## src/rtl/mem_access_ctrl_pkg.sv

```systemverilog
// Shared definitions for the CPU-side RAM access controller.
// Holds the default RAM geometry and the access FSM state encoding.
package mem_access_ctrl_pkg;

  localparam int DEF_ADDR_W = 16;
  localparam int DEF_BYTE_W = 8;

  typedef enum logic [1:0] {
    IDLE   = 2'd0,
    ACC_LO = 2'd1,
    ACC_HI = 2'd2,
    DONE   = 2'd3
  } state_e;

endpackage

```

## src/rtl/mem_access_ctrl.sv

```systemverilog
// Single RAM master for byte and 16-bit little-endian word accesses.
// Runs one or two RAM cycles per request and assembles the read result.
module mem_access_ctrl
  import mem_access_ctrl_pkg::*;
#(
  parameter int ADDR_W = DEF_ADDR_W,
  parameter int BYTE_W = DEF_BYTE_W
) (
  input  logic                clk,
  input  logic                rst_n,
  input  logic                req,
  input  logic                wr,
  input  logic                word,
  input  logic [ADDR_W-1:0]   addr,
  input  logic [2*BYTE_W-1:0] wdata,
  output logic                ready,
  output logic                done,
  output logic [2*BYTE_W-1:0] rdata,
  output logic                mem_ce,
  output logic                mem_we,
  output logic [ADDR_W-1:0]   mem_addr,
  output logic [BYTE_W-1:0]   mem_wdata,
  input  logic [BYTE_W-1:0]   mem_rdata
);

  state_e                state_q, state_d;
  logic                  wr_q, wr_d;
  logic                  word_q, word_d;
  logic [ADDR_W-1:0]     addr_q, addr_d;
  logic [2*BYTE_W-1:0]   wdata_q, wdata_d;
  logic [2*BYTE_W-1:0]   rdata_q, rdata_d;

  always_ff @(posedge clk or negedge rst_n) begin
    if (!rst_n) begin
      state_q <= IDLE;
      wr_q    <= 1'b0;
      word_q  <= 1'b0;
      addr_q  <= '0;
      wdata_q <= '0;
      rdata_q <= '0;
    end else begin
      state_q <= state_d;
      wr_q    <= wr_d;
      word_q  <= word_d;
      addr_q  <= addr_d;
      wdata_q <= wdata_d;
      rdata_q <= rdata_d;
    end
  end

  // RAM strobes depend only on state and latched operands, so live CPU inputs
  // can toggle freely while an access is in flight.
  always_comb begin
    state_d   = state_q;
    wr_d      = wr_q;
    word_d    = word_q;
    addr_d    = addr_q;
    wdata_d   = wdata_q;
    rdata_d   = rdata_q;
    ready     = 1'b0;
    done      = 1'b0;
    mem_ce    = 1'b0;
    mem_we    = 1'b0;
    mem_addr  = '0;
    mem_wdata = '0;
    case (state_q)
      IDLE: begin
        ready = 1'b1;
        if (req) begin
          wr_d    = wr;
          word_d  = word;
          addr_d  = addr;
          wdata_d = wdata;
          state_d = ACC_LO;
        end
      end
      ACC_LO: begin
        mem_ce    = 1'b1;
        mem_we    = wr_q;
        mem_addr  = addr_q;
        mem_wdata = wdata_q[BYTE_W-1:0];
        if (!wr_q) begin
          rdata_d[BYTE_W-1:0] = mem_rdata;
          if (!word_q) rdata_d[2*BYTE_W-1:BYTE_W] = '0;
        end
        state_d = word_q ? ACC_HI : DONE;
      end
      ACC_HI: begin
        mem_ce    = 1'b1;
        mem_we    = wr_q;
        mem_addr  = addr_q + ADDR_W'(1);
        mem_wdata = wdata_q[2*BYTE_W-1:BYTE_W];
        if (!wr_q) rdata_d[2*BYTE_W-1:BYTE_W] = mem_rdata;
        state_d = DONE;
      end
      DONE: begin
        done    = 1'b1;
        state_d = IDLE;
      end
      default: state_d = IDLE;
    endcase
  end

  assign rdata = rdata_q;

endmodule

```

## config.mk

```make
export PLATFORM = ihp-sg13g2
export DESIGN_NAME = mem_access_ctrl
export DESIGN_NICKNAME = d
export VERILOG_FILES = /design/src/rtl/mem_access_ctrl_pkg.sv /design/src/rtl/mem_access_ctrl.sv
export SDC_FILE = /design/constraint.sdc
export NUM_CORES = 1
export LEC_CHECK = 0
export ABC_AREA = 0
export BUFFER_PORTS_ARGS = -buffer_cell sg13g2_buf_2
export CORE_MARGIN = 22
export CORE_UTILIZATION = 45
export DETAILED_ROUTE_END_ITERATION = 8
export PLACE_DENSITY_LB_ADDON = 0.2
export SYNTH_ARGS = -nofsm -noshare
export SYNTH_HDL_FRONTEND = slang
export SYNTH_SLANG_ARGS = --single-unit
```

## constraint.sdc

```tcl
create_clock -name clk -period 2.9 [get_ports clk]
set_clock_uncertainty 0.1 [all_clocks]
set_input_delay 0 -clock clk [delete_from_list [all_inputs] [get_ports clk]]
set_output_delay 0 -clock clk [all_outputs]
set_load 0.005 [all_outputs]
```

* After elaboration in Yosys (flattened, before gate mapping) *
Cells that the tools add are included.

operators by class
  $add $sub $neg = 1
  eq/ne operators = 7
  muxes and demuxes = 13
  bitwise gates (word level) = 1
  reductions and logical operators = 6

operators with widths
  cell                                                              count
  16-bit case mux with 2 select lines                               1
  8-bit case mux with 2 select lines                                2
  16-bit by 1-bit adder with 16-bit output (second input constant)  1
  16-bit 2-to-1 mux                                                 1
  8-bit 2-to-1 mux                                                  2
  2-bit inequality test (second input constant)                     4
  2-bit case mux with 4 select lines                                1
  1-bit 2-to-1 mux                                                  5
  2-bit == test (second input constant)                             2
  2-bit AND reduction                                               2
  4-bit AND reduction                                               1
  2-bit by 1-bit == test with 1-bit output (second input constant)  1
  2-bit zero test                                                   1
  2-bit 2-to-1 mux                                                  1
  2-bit nonzero test                                                1
  2-bit OR reduction                                                1
  1-bit inverter                                                    1

word-level totals
  register bits = 52
  input bits = 45
  output and inout bits = 44
  word-level logic and storage cells = 35

* Longest topological paths before layout *
Gate-level depths: netlist of the first run.

  depth in word-level cells = 3
  gate-level depth with buffers = 6
  mapped depth without buffers = 5

* Worst setup path before layout of the first run *
Ideal clock, no wire load.

  kind = reg2out
  from = register addr_q[1]
  to = output port mem_addr[11]
  arrival = 952 ps
  data required time = 2800 ps
  setup slack = 1848 ps
  cell stages (with the launch flop) = 5
  path buffers = 0
  cell sequence = dfrbpq_1 and4_2 nand4_1 or3_1 a21oi_1

between the ends
  word-level cells in the longest chain between the ends = 2

RTL lines
  what                                      line                   source
  start: declaration                        mem_access_ctrl.sv:29  logic [ADDR_W-1:0] addr_q, addr_d;
  start signal: assignment                  mem_access_ctrl.sv:45  addr_q <= addr_d;
  16-bit by 1-bit adder with 16-bit output  mem_access_ctrl.sv:91  mem_addr = addr_q + ADDR_W'(1);
  16-bit case mux with 2 select lines       mem_access_ctrl.sv:66  case (state_q)
  end: declaration                          mem_access_ctrl.sv:21  output logic [ADDR_W-1:0] mem_addr,

No other way between the ends.

* Final worst setup path of the first run *
  from = register addr_q[1]
  to = output port mem_addr[12]

The elaborated chain is that of the path after synthesis.

==> results of run 1 <==
## cell type report
class,count,area [sq um]
Sequential cell,52,2550
Fill cell,488,3600
Clock buffer,9,131
Clock inverter,4,21.8
Inverter,24,131
Timing Repair Buffer,152,1660
Multi-Input combinational cell,159,1870
## stage by stage
step | power [W] | instances | hold slack, ns | setup slack [ns] | instance area [sq um]
after floorplan | 0.00224 | 245 | -0.00299 | 1.85 | 4650
after global placement | 0.00266 | 343 | 0.0924 | 1.53 | 5490
after global routing | 0.00315 | 400 | 0.203 | 1.23 | 6360
after detailed placement | 0.00268 | 343 | 0.0903 | 1.50 | 5490
final | 0.00296 | 400 | 0.188 | 1.36 | 6360
after CTS | 0.00299 | 400 | 0.190 | 1.32 | 6360
## synthesized netlist by cell type (3+ instances only)
library cell,n
nand4_1,4
nand3_1,7
nor2_1,18
nand2b_1,3
dfrbpq_1,52
buf_1,4
xor2_1,3
nor2b_2,3
mux2_1,34
o21ai_1,15
a221oi_1,8
nand2_1,22
or3_1,3
a21oi_1,5
and2_1,4
inv_1,24
buf_2,4
xnor2_1,6
a22oi_1,12
## kinds of logic (layout without fill, tap and decap cells)
| kind of cell | after synthesis | after routing | share of synthesized area [%] |
|---|---|---|---|
| simple gates | 75 | 75 | 14.4 |
| flops | 52 | 52 | 54.8 |
| compound gates | 40 | 40 | 9.21 |
| mux | 35 | 35 | 13.7 |
| buf+inv | 34 | 189 | 5.04 |
| xor+xnor | 9 | 9 | 2.81 |
## worst max-delay path, stage by stage (launching register included)
cell and delay [ns]:
dfrbpq_1 0.26, and4_2 0.24, nand4_1 0.31, or3_1 0.22
a21oi_1 0.09, buf_2 0.10
## layer usage
layer   share of wire [%]  up-vias
Metal1                  -     1202
Metal5                  0        -
Metal3                 44       16
Metal2                 55      972
Metal4               0.94        0
## power by group
group | switching (W) | internal, W
clock network | 0.000149 | 0.000119
logic | 0.000481 | 0.000573
registers | 0.000188 | 0.00145
total | 0.000818 | 0.00215
## state kept, by name (all words and copies together), names as in the netlist
name	cells
word_q	1
addr_q	16
wr_q	1
state_q	2
rdata	16
wdata_q	16
## path summary, 6_finish.rpt
path | from | endpoint | slack, ns
max in group asynchronous | rst_n | word_q$_DFFE_PN0P_ | 1.68
worst min-delay path | rdata[6]$_DFFE_PN0P_ | rdata[6]$_DFFE_PN0P_ | 0.19
worst max register to register | state_q[1]$_DFFE_PN0P_ | addr_q[3]$_DFFE_PN0P_ | 1.49
worst min register to register | rdata[6]$_DFFE_PN0P_ | rdata[6]$_DFFE_PN0P_ | 0.19
min in group asynchronous | rst_n | addr_q[2]$_DFFE_PN0P_ | 0.23
worst max-delay path | addr_q[1]$_DFFE_PN0P_ | mem_addr[12] | 1.36
==> reports/metrics.cfg, run 1 <==
[die]
fp.dieW_microns=146
taps=0
fp-row-count=26
coreArea_sq_mm=0.00995
dieArea_sq_mm=0.0212
die_y_microns=146
io_pins=89
start_util_pct=46.7

[clock_network]
ctsHoldBuffers=44
root_buffer=buf_4
clk_pin_slew_ns=0.05
cts_sinks=52
cts_made_buffers=9
cts_buffer_depth=2
cts_htree_levels=3
cts_resized=0
postCtsSetupBuffers=0
cts_tree=done
clkLatencyLatePin_ns=0.22

[final_layout]
layout_commonest_cell=buf_2
post-route-util_pct=63.9
final_cell_mix=buf_2, dfrbpq_1, dlygate4sd3_1
syn_to_final_growth_pct=36.8
layout-drive-gt1-share_pct=25.5
antennaDiodeCount=0
fin_nets=443

[detailed_routing]
via_per_inst=5.48
drtAntennaViolNets=0
firstDrtPassIters=4
vias=2190
metal2_length_microns=5740
wire_per_inst_microns=25.9
wl_metal3_microns=4530
routed-wl-metal4_microns=97
drt_iter0_markers=116
wl_microns=10400
drc=0

[sta]
hold_violations=0
slew_viol_final=0
max_freq_ghz=0.649
drv_fanout=0
setup_violations=0
rsz0062_at_grt=no
fin_crit_sh_pct=53.1
maxSlewHeadroom_pct=86.6
fin_setup_tns_ns=0
fin_crit_ns=1.54
tightestPinTransition_ns=0.337

[critical_path]
arrival_ns=1.44
rr_worst_depth=5
start_kind=flip-flop
cp.required_ns=2.80
crit_type=reg -> out
endpoint_kind=primary output
critical_path.max_fanout=7

[outcome]
status=finished, final reports clean

[synth]
synth_top_cell_by_area=dfrbpq_1
synth_warnings=1
yosysTopAreaCellShare_pct=54.8
synth_area_leaders=dfrbpq_1, mux2_1, nand2_1, o21ai_1, inv_1
syn_area_per_cell_sq_um=19.0
synth_flop_cell=dfrbpq_1
syn_nets=290
yosysSeqAreaShare_pct=54.8
syn_inst=245
syn-cell-area_sq_mm=0.00465
synth.distinct_cells=30
ys_ff_latch=52

[flow_run]
drv_cap=0

[grt]
globalRouteOverflowTotal=0
use_metal2_pct=17.6
grt_usage_pct=6.76
metal4_usage_pct=0
antenna_found_initial=0
first_global_vias=2384
grt_max_degree=9
grt_first_pass_wirelength_microns=16000
use_metal3_pct=10.3
gr-max-usage-layer=Metal2

[worst_hold_path]
min_path_type=reg -> reg
min_path_cells=2

[power_and_ir_drop]
peakVddDrop_mv=3.25
powerDensity_mw_per_mm2=466
leakagePower_nw=275

[place]
io_buffers=88
gp_congestion=0.538
dp_hpwl_microns=7750

Note: power is estimated with default switching activity, not from simulation.
==> run 2: changes to the inputs <==
--- a/config.mk
+++ b/config.mk
@@ -5,7 +5,7 @@
 export SDC_FILE = /design/constraint.sdc
 export NUM_CORES = 1
 export LEC_CHECK = 0
-export ABC_AREA = 0
+export ABC_AREA = 1
 export BUFFER_PORTS_ARGS = -buffer_cell sg13g2_buf_2
 export CORE_MARGIN = 22
 export CORE_UTILIZATION = 45
==> constraint.sdc (replaced) <==
create_clock -name clk -period 1.4 [get_ports clk]
set_clock_uncertainty 0.1 [all_clocks]
set_input_delay 0 -clock clk [delete_from_list [all_inputs] [get_ports clk]]
set_output_delay 0 -clock clk [all_outputs]
set_load 0.005 [all_outputs]
==> run 2 against run 1 <==
  * Largest cell class unchanged
  * Worst setup slack got worse by 1.6 ns
  * Combinational power rose by 99%
  * The flow now finishes with violations (negative setup slack)
  * Cell area rose by 0.57%
  * Sequential share of layout area fell by 0.17 points
  * Global-route usage rose by 0.17 points
  * Synthesized area fell by 6.5%
  * Core utilization rose by 5.2 points
==> reports/metrics.cfg, run 2 <==
[outcome]
status=finished, violations left
violations=negative setup slack

[synth]
synth_comb_area_leader=simple AND/OR/NAND/NOR gates
ys_top_cells_by_count=dfrbpq_1, inv_1, nor2_1
synth_most_common_cell=dfrbpq_1
synth.distinct_cells=21  ; -30%
synthMuxAreaShare_pct=8.35  ; -5.4 points
syn_area_per_cell_sq_um=17.0  ; -10%
synth_warnings=1  ; unchanged
synth_top_cell_by_area=dfrbpq_1
synth_xor_area_share_pct=0  ; -2.8 points
syn_nets=300  ; +3.4%
synthSimpleGateAreaFrac_pct=17.9  ; +3.5 points
yosysSeqAreaShare_pct=58.6  ; +3.8 points
synth_area_leaders=dfrbpq_1, mux2_1, nor2_1, o21ai_1, nand2_1
synth_flop_cell=dfrbpq_1
syn_inst=255  ; +4.1%
ys_ff_latch=52  ; unchanged
yosysTopAreaCellShare_pct=58.6  ; +3.8 points
synth_compound_area_share_pct=9.10  ; -0.10 points
syn-cell-area_sq_mm=0.00435  ; -6.5%

[sta]
max_freq_ghz=0.620
setup_violations=5  ; +5
tightestPinTransition_ns=0.257  ; -0.0801 ns
hold_violations=0  ; unchanged
fin_crit_sh_pct=115
fin_setup_tns_ns=-0.705  ; -0.705 ns
fin_crit_ns=1.61
worst_slack_ns=-0.213  ; -1.57 ns
maxSlewHeadroom_pct=89.8  ; +3.2 points
rsz0062_at_grt=yes
drv_fanout=0  ; unchanged
slew_viol_final=0  ; unchanged

[critical_path]
cp.required_ns=1.30  ; -1.50 ns
rr_worst_depth=6  ; +1
path_buf_inv=4  ; +3
start_kind=flip-flop
critical_path.top_delay_family=simple AND/OR/NAND/NOR gates
cp-startpoint=state_q[0]$_DFFE_PN0P_
critical_path.max_fanout=4  ; -3
r2r_start=state_q[0]$_DFFE_PN0P_
crit_chain=inv_4 > nand3_1 > nor2_2 > nand4_1 > nor3_2 > nand3_1 > nor3_2 > buf_1 > buf_1 > nor3_1 > buf_2
r2r_setup_slack_ns=0.24  ; -1.25 ns
critPathSlowestCell=dfrbpq_2
crit_type=reg -> out
rr_endpoint=wdata_q[3]$_DFFE_PN0P_
endpoint_kind=primary output
critical-path-max-stage-delay_ns=0.20  ; -0.11 ns
arrival_ns=1.51  ; +0.07 ns

[power_and_ir_drop]
power_w=0.00584  ; +97%
peakVddDrop_mv=12.6  ; +290%
powerDensity_mw_per_mm2=914  ; +96%
leakagePower_nw=229  ; -17%

[detailed_routing]
firstDrtPassIters=4  ; unchanged
vias=2264  ; +3.4%
wire_per_inst_microns=23.1  ; -11%
wl_microns=10100  ; -2.1%
drtAntennaViolNets=0  ; unchanged
via_per_inst=5.15  ; -6.0%
metal2_length_microns=5660  ; -1.4%
routed-wl-metal4_microns=204  ; +110%
wl_metal3_microns=4280  ; -5.4%
drc=0  ; unchanged
drt_iter0_markers=112  ; -3.4%

[grt]
first_global_vias=2398  ; +0.59%
grt_usage_pct=6.93  ; +0.17 points
grt_first_pass_wirelength_microns=15400  ; -3.6%
grt_max_degree=9  ; unchanged
globalRouteOverflowTotal=0  ; unchanged
antenna_found_initial=0  ; unchanged

[clock_network]
clk_pin_slew_ns=0.05  ; about the same
cts_htree_levels=3  ; unchanged
cts_tree=done
root_buffer=buf_4
clkLatencyLatePin_ns=0.22  ; about the same
cts_sinks=52  ; unchanged
cts_made_buffers=9  ; unchanged
cts_buffer_depth=2  ; unchanged

[final_layout]
layout_commonest_cell=buf_2
n_fill_cell=441  ; -9.6%
antennaDiodeCount=0  ; unchanged
postLayoutCellArea_sq_mm=0.00639  ; +0.57%
syn_to_final_growth_pct=47.1
final_cell_mix=buf_2, dfrbpq_1, dlygate4sd3_1, buf_1, inv_1
fin_nets=483  ; +9.0%
layout-drive-gt1-share_pct=28.9  ; +3.4 points

[place]
place_ws_ns=0.0331  ; -1.47 ns
gp_congestion=0.529  ; -1.5%
placed_area_sq_mm=0.00534  ; -2.6%
io_buffers=88  ; unchanged
dp_hpwl_microns=7380  ; -4.8%

[die]
io_pins=89  ; unchanged
coreArea_sq_mm=0.00925  ; -7.0%
fp-row-count=25  ; -3.8%
taps=0  ; unchanged
fp.dieW_microns=142  ; -2.3%
start_util_pct=47.0  ; +0.28 points
dieArea_sq_mm=0.0202  ; -4.5%
die_y_microns=142  ; -2.3%

[worst_hold_path]
min_delay_worst_endpoint=rdata[14]$_DFFE_PN0P_
hp-start=rdata[14]$_DFFE_PN0P_
min_path_type=reg -> reg
min_path_cells=2  ; unchanged

[flow_run]
drv_cap=0  ; unchanged

[run 2: cell count changes in the layout (fill, tap and decap cells not counted), sizes merged, moves of 9 or more]
| cell | before | now |
|---|---|---|
| a21oi | 5 | 14 |
| a22oi | 12 | 1 |
| buf | 117 | 146 |
| inv | 28 | 39 |
| mux2 | 35 | 20 |
| nand2 | 22 | 34 |
| nor2 | 18 | 35 |
| nor3 | 1 | 15 |
| o21ai | 15 | 27 |
[run 2: worst max-delay path by stage]
stage                   endpoint  slack, ns  depth (start not counted)
finish              mem_addr[13]      -0.21                         11
global route        mem_addr[13]      -0.36                         11
CTS                 mem_addr[15]      -0.17                         11
detailed placement  mem_addr[15]       0.03                         10
global placement    mem_addr[15]       0.07                         10
floorplan           mem_addr[15]       0.11                         10
[run 2: report_power, final]
part	switching, W	total [W]	internal [W]
logic	0.00103	0.00209	0.00106
registers	0.000232	0.00320	0.00297
clock network	0.000308	0.000554	0.000246
total	0.00157	0.00584	0.00427
[run 2: what timing repair did]
item                                    CTS  global route
resized for setup                         5            16
pin swaps                                 1             8
hold buffers                             44             0
endpoints found under the setup margin   11            20
hold endpoints to repair                 56             0
setup buffers                            20             5
[run 2: final cells by class]
cell class                 count  area [sq um]  area share [%]
clock inverter                 4          21.8           0.341
inverter                      35           201            3.15
timing repair buffer         181          1890            29.5
multi-input combinational    159          1600            25.1
clock buffer                   9           131            2.04
sequential                    52          2550            39.9
[run 2: logic make-up (layout without fill, tap and decap cells)]
logic type | Yosys count | after routing
AOI/OAI and AO/OA | 43 | 43
DFF | 52 | 52
muxes | 20 | 20
buffers and inverters | 44 | 229
and+or+nand+nor | 96 | 96
[run 2: through the flow]
step	std cells	hold WS, ns	utilization [%]
3_3_place_gp	369	0.0758	57.7
2_1_floorplan	255	-0.00299	-
3_5_place_dp	369	0.0790	57.7
5_1_grt	440	0.200	69.1
4_1_cts	446	0.195	68.9
6_report	440	0.193	69.1
[run 2: tightest hold or removal path: stages, from the launching register on]
cell      delay, ns
dfrbpq_1       0.18
nand2_1        0.04
o21ai_1        0.04
[run 2: per-layer routing]
layer / vias to the layer above / track usage (%) / share of wire, %
Metal4: 0 / 0 / 2.0
Metal5: - / 0 / 0
Metal3: 43 / 10.4 / 42
Metal1: 1236 / - / -
Metal2: 985 / 18.4 / 56
==> run 3: changes to the inputs <==
--- a/config.mk
+++ b/config.mk
@@ -9,7 +9,9 @@
 export BUFFER_PORTS_ARGS = -buffer_cell sg13g2_buf_2
 export CORE_MARGIN = 22
 export CORE_UTILIZATION = 45
+export CTS_CLUSTER_DIAMETER = 60
 export DETAILED_ROUTE_END_ITERATION = 8
+export GPL_TIMING_DRIVEN = 0
 export PLACE_DENSITY_LB_ADDON = 0.2
 export SYNTH_ARGS = -nofsm -noshare
 export SYNTH_HDL_FRONTEND = slang
==> run 3 against run 2 <==
  * The run still ends with negative setup slack unresolved
  * Sequential share of layout area fell by 0.26 points
  * Worst setup slack better by 0.0063 ns
  * Non-clock buffer count down 2
  * Clock power increased by 2%
  * Register-to-register slack worse by 0.15 ns
  * Via count up 1.3%
  * First-iteration DRC count is 0.89% higher
  * Wire length is 9.0% higher
==> reports/metrics.cfg, run 3 (synthesized netlist as in run 2, its figures left out) <==
[place]
io_buffers=88  ; unchanged
gp_congestion=0.534  ; +0.85%
place_ws_ns=-0.194  ; -0.228 ns
dp_hpwl_microns=8150  ; +10%
dp.cells=360  ; -2.4%

[final_layout]
final_cell_mix=buf_2, dfrbpq_1, dlygate4sd3_1
stdcell_count=438  ; -0.45%
layout-drive-gt1-share_pct=32.0  ; +3.1 points
multiInputGateArea_sq_mm=0.00164  ; +2.3%
seq_area_sq_mm=0.00256  ; +0.21%
post-route-util_pct=69.7  ; +0.61 points
n_fill_cell=445  ; +0.91%
fin_nets=481  ; -0.41%
layout_commonest_cell=buf_2
syn_to_final_growth_pct=48.4
antennaDiodeCount=0  ; unchanged

[critical_path]
r2r_start=state_q[0]$_DFFE_PN0P_
cp-startpoint=addr_q[2]$_DFFE_PN0P_
r2r_setup_slack_ns=0.09  ; -0.15 ns
endpoint_kind=primary output
rr_worst_depth=6  ; unchanged
rr_endpoint=wdata_q[6]$_DFFE_PN0P_
arrival_ns=1.51  ; about the same
critical_path.max_fanout=4  ; unchanged
crit_type=reg -> out
cp.required_ns=1.30  ; about the same
start_kind=flip-flop

[detailed_routing]
metal2_length_microns=6030  ; +6.5%
vias=2294  ; +1.3%
drtAntennaViolNets=0  ; unchanged
drc=0  ; unchanged
firstDrtPassIters=4  ; unchanged
routed-wl-metal4_microns=300  ; +47%
wl_metal3_microns=4730  ; +10%
wire_per_inst_microns=25.2  ; +9.5%
via_per_inst=5.24  ; +1.8%
wl_microns=11100  ; +9.0%
drt_iter0_markers=113  ; +0.89%

[sta]
slew_viol_final=0  ; unchanged
worst_slack_ns=-0.207  ; +0.00627 ns
rsz0062_at_grt=yes
setup_violations=5  ; unchanged
fin_crit_sh_pct=115  ; -0.45 points
max_freq_ghz=0.622  ; +0.39%
tightestPinTransition_ns=0.293  ; +0.0365 ns
fin_setup_tns_ns=-0.790  ; -0.0854 ns
maxSlewHeadroom_pct=88.3  ; -1.5 points
fin_crit_ns=1.61  ; -0.00627 ns
drv_fanout=0  ; unchanged
hold_violations=0  ; unchanged

[grt]
globalRouteOverflowTotal=0  ; unchanged
grt_max_degree=9  ; unchanged
antenna_found_initial=0  ; unchanged
grt_first_pass_wirelength_microns=16400  ; +6.5%
first_global_vias=2466  ; +2.8%
grt_usage_pct=7.49  ; +0.56 points

[power_and_ir_drop]
power.share.sequential_pct=53.5  ; -1.3 points
peakVddDrop_mv=15.9  ; +26%
pwr-share-clk_pct=9.4  ; about the same
internal-power_w=0.00437  ; +2.2%
swShare_pct=27.7  ; +0.87 points
power_w=0.00604  ; +3.4%
leakagePower_nw=225  ; -1.6%
powerDensity_mw_per_mm2=937  ; +2.5%
p_sw_w=0.00167  ; +6.8%
pwr-share-comb_pct=37.1  ; +1.4 points

[worst_hold_path]
min_path_type=in -> async

[clock_network]
clkLatencyLatePin_ns=0.23  ; about the same
cts_htree_levels=3  ; unchanged
cts_sinks=52  ; unchanged
root_buffer=buf_4
clk_pin_slew_ns=0.05  ; about the same
cts_tree=done
cts_buffer_depth=2  ; unchanged
cts_made_buffers=9  ; unchanged

[die]
fp-row-count=25  ; unchanged
dieArea_sq_mm=0.0202  ; unchanged
taps=0  ; unchanged
io_pins=89  ; unchanged
coreArea_sq_mm=0.00925  ; unchanged
die_y_microns=142  ; unchanged
start_util_pct=47.0  ; unchanged
fp.dieW_microns=142  ; unchanged

[flow_run]
drv_cap=0  ; unchanged

[outcome]
violations=negative setup slack
status=finished, violations left

==> run 3: per-layer routing <==
metal / share of wire, % / global-route usage, % / vias to the layer above
Metal1: - / - / 1231
Metal2: 55 / 19.6 / 1028
Metal3: 43 / 11.3 / 35
Metal4: 2.7 / 0.164 / 0
Metal5: 0 / 0 / -
==> run 3: worst max path at each step <==
stage | endpoint | slack, ns | cells past startpoint
after floorplan | mem_addr[15] | 0.11 | 10
after global placement | mem_addr[15] | -0.13 | 11
after detailed placement | mem_addr[15] | -0.19 | 11
after CTS | mem_addr[15] | -0.28 | 11
after global routing | mem_addr[15] | -0.33 | 11
final | mem_addr[15] | -0.21 | 10
==> run 3: critical path: stages, from the launching register on <==
cell and delay (ns):
dfrbpq_2 0.21, nand3_1 0.12, nor2_2 0.09, nand4_1 0.15, nor3_2 0.11, nand3_1 0.13, nor3_2 0.15, nand2_2 0.08
nand2b_2 0.04, nor2b_2 0.10, buf_2 0.08
==> run 3: through the flow <==
stage,hold WS [ns],area (sq um)
after floorplan,-0.00299,4350
after global placement,0.0758,5140
after detailed placement,0.0785,5270
after CTS,0.0606,6360
after global routing,0.0575,6450
final,0.0526,6450
==> run 3: power groups by stage <==
stage,Sequential (W),Combinational [W],Clock (W)
after global placement,0.00324,0.00183,0
after detailed placement,0.00325,0.00195,0
after CTS,0.00323,0.00211,0.000570
after global routing,0.00328,0.00249,0.000617
after floorplan,0.00319,0.00101,0
final,0.00323,0.00224,0.000565
==> run 3: layout make-up <==
cell class                 instances  share of cell area [%]
clock inverter                     4                   0.338
buffer                             9                    1.04
sequential                        52                    39.6
multi-input combinational        159                    25.4
timing repair buffer             170                    28.5
inverter                          35                    3.09
clock buffer                       9                    2.03
==> run 3: repair_timing <==
| action | in CTS | in global routing |
|---|---|---|
| setup buffers | 26 | 7 |
| pin swaps | 8 | 9 |
| setup endpoints to repair | 21 | 37 |
| gates resized for setup | 21 | 24 |
| hold endpoints to repair | 51 | 0 |
| hold buffers | 43 | 0 |
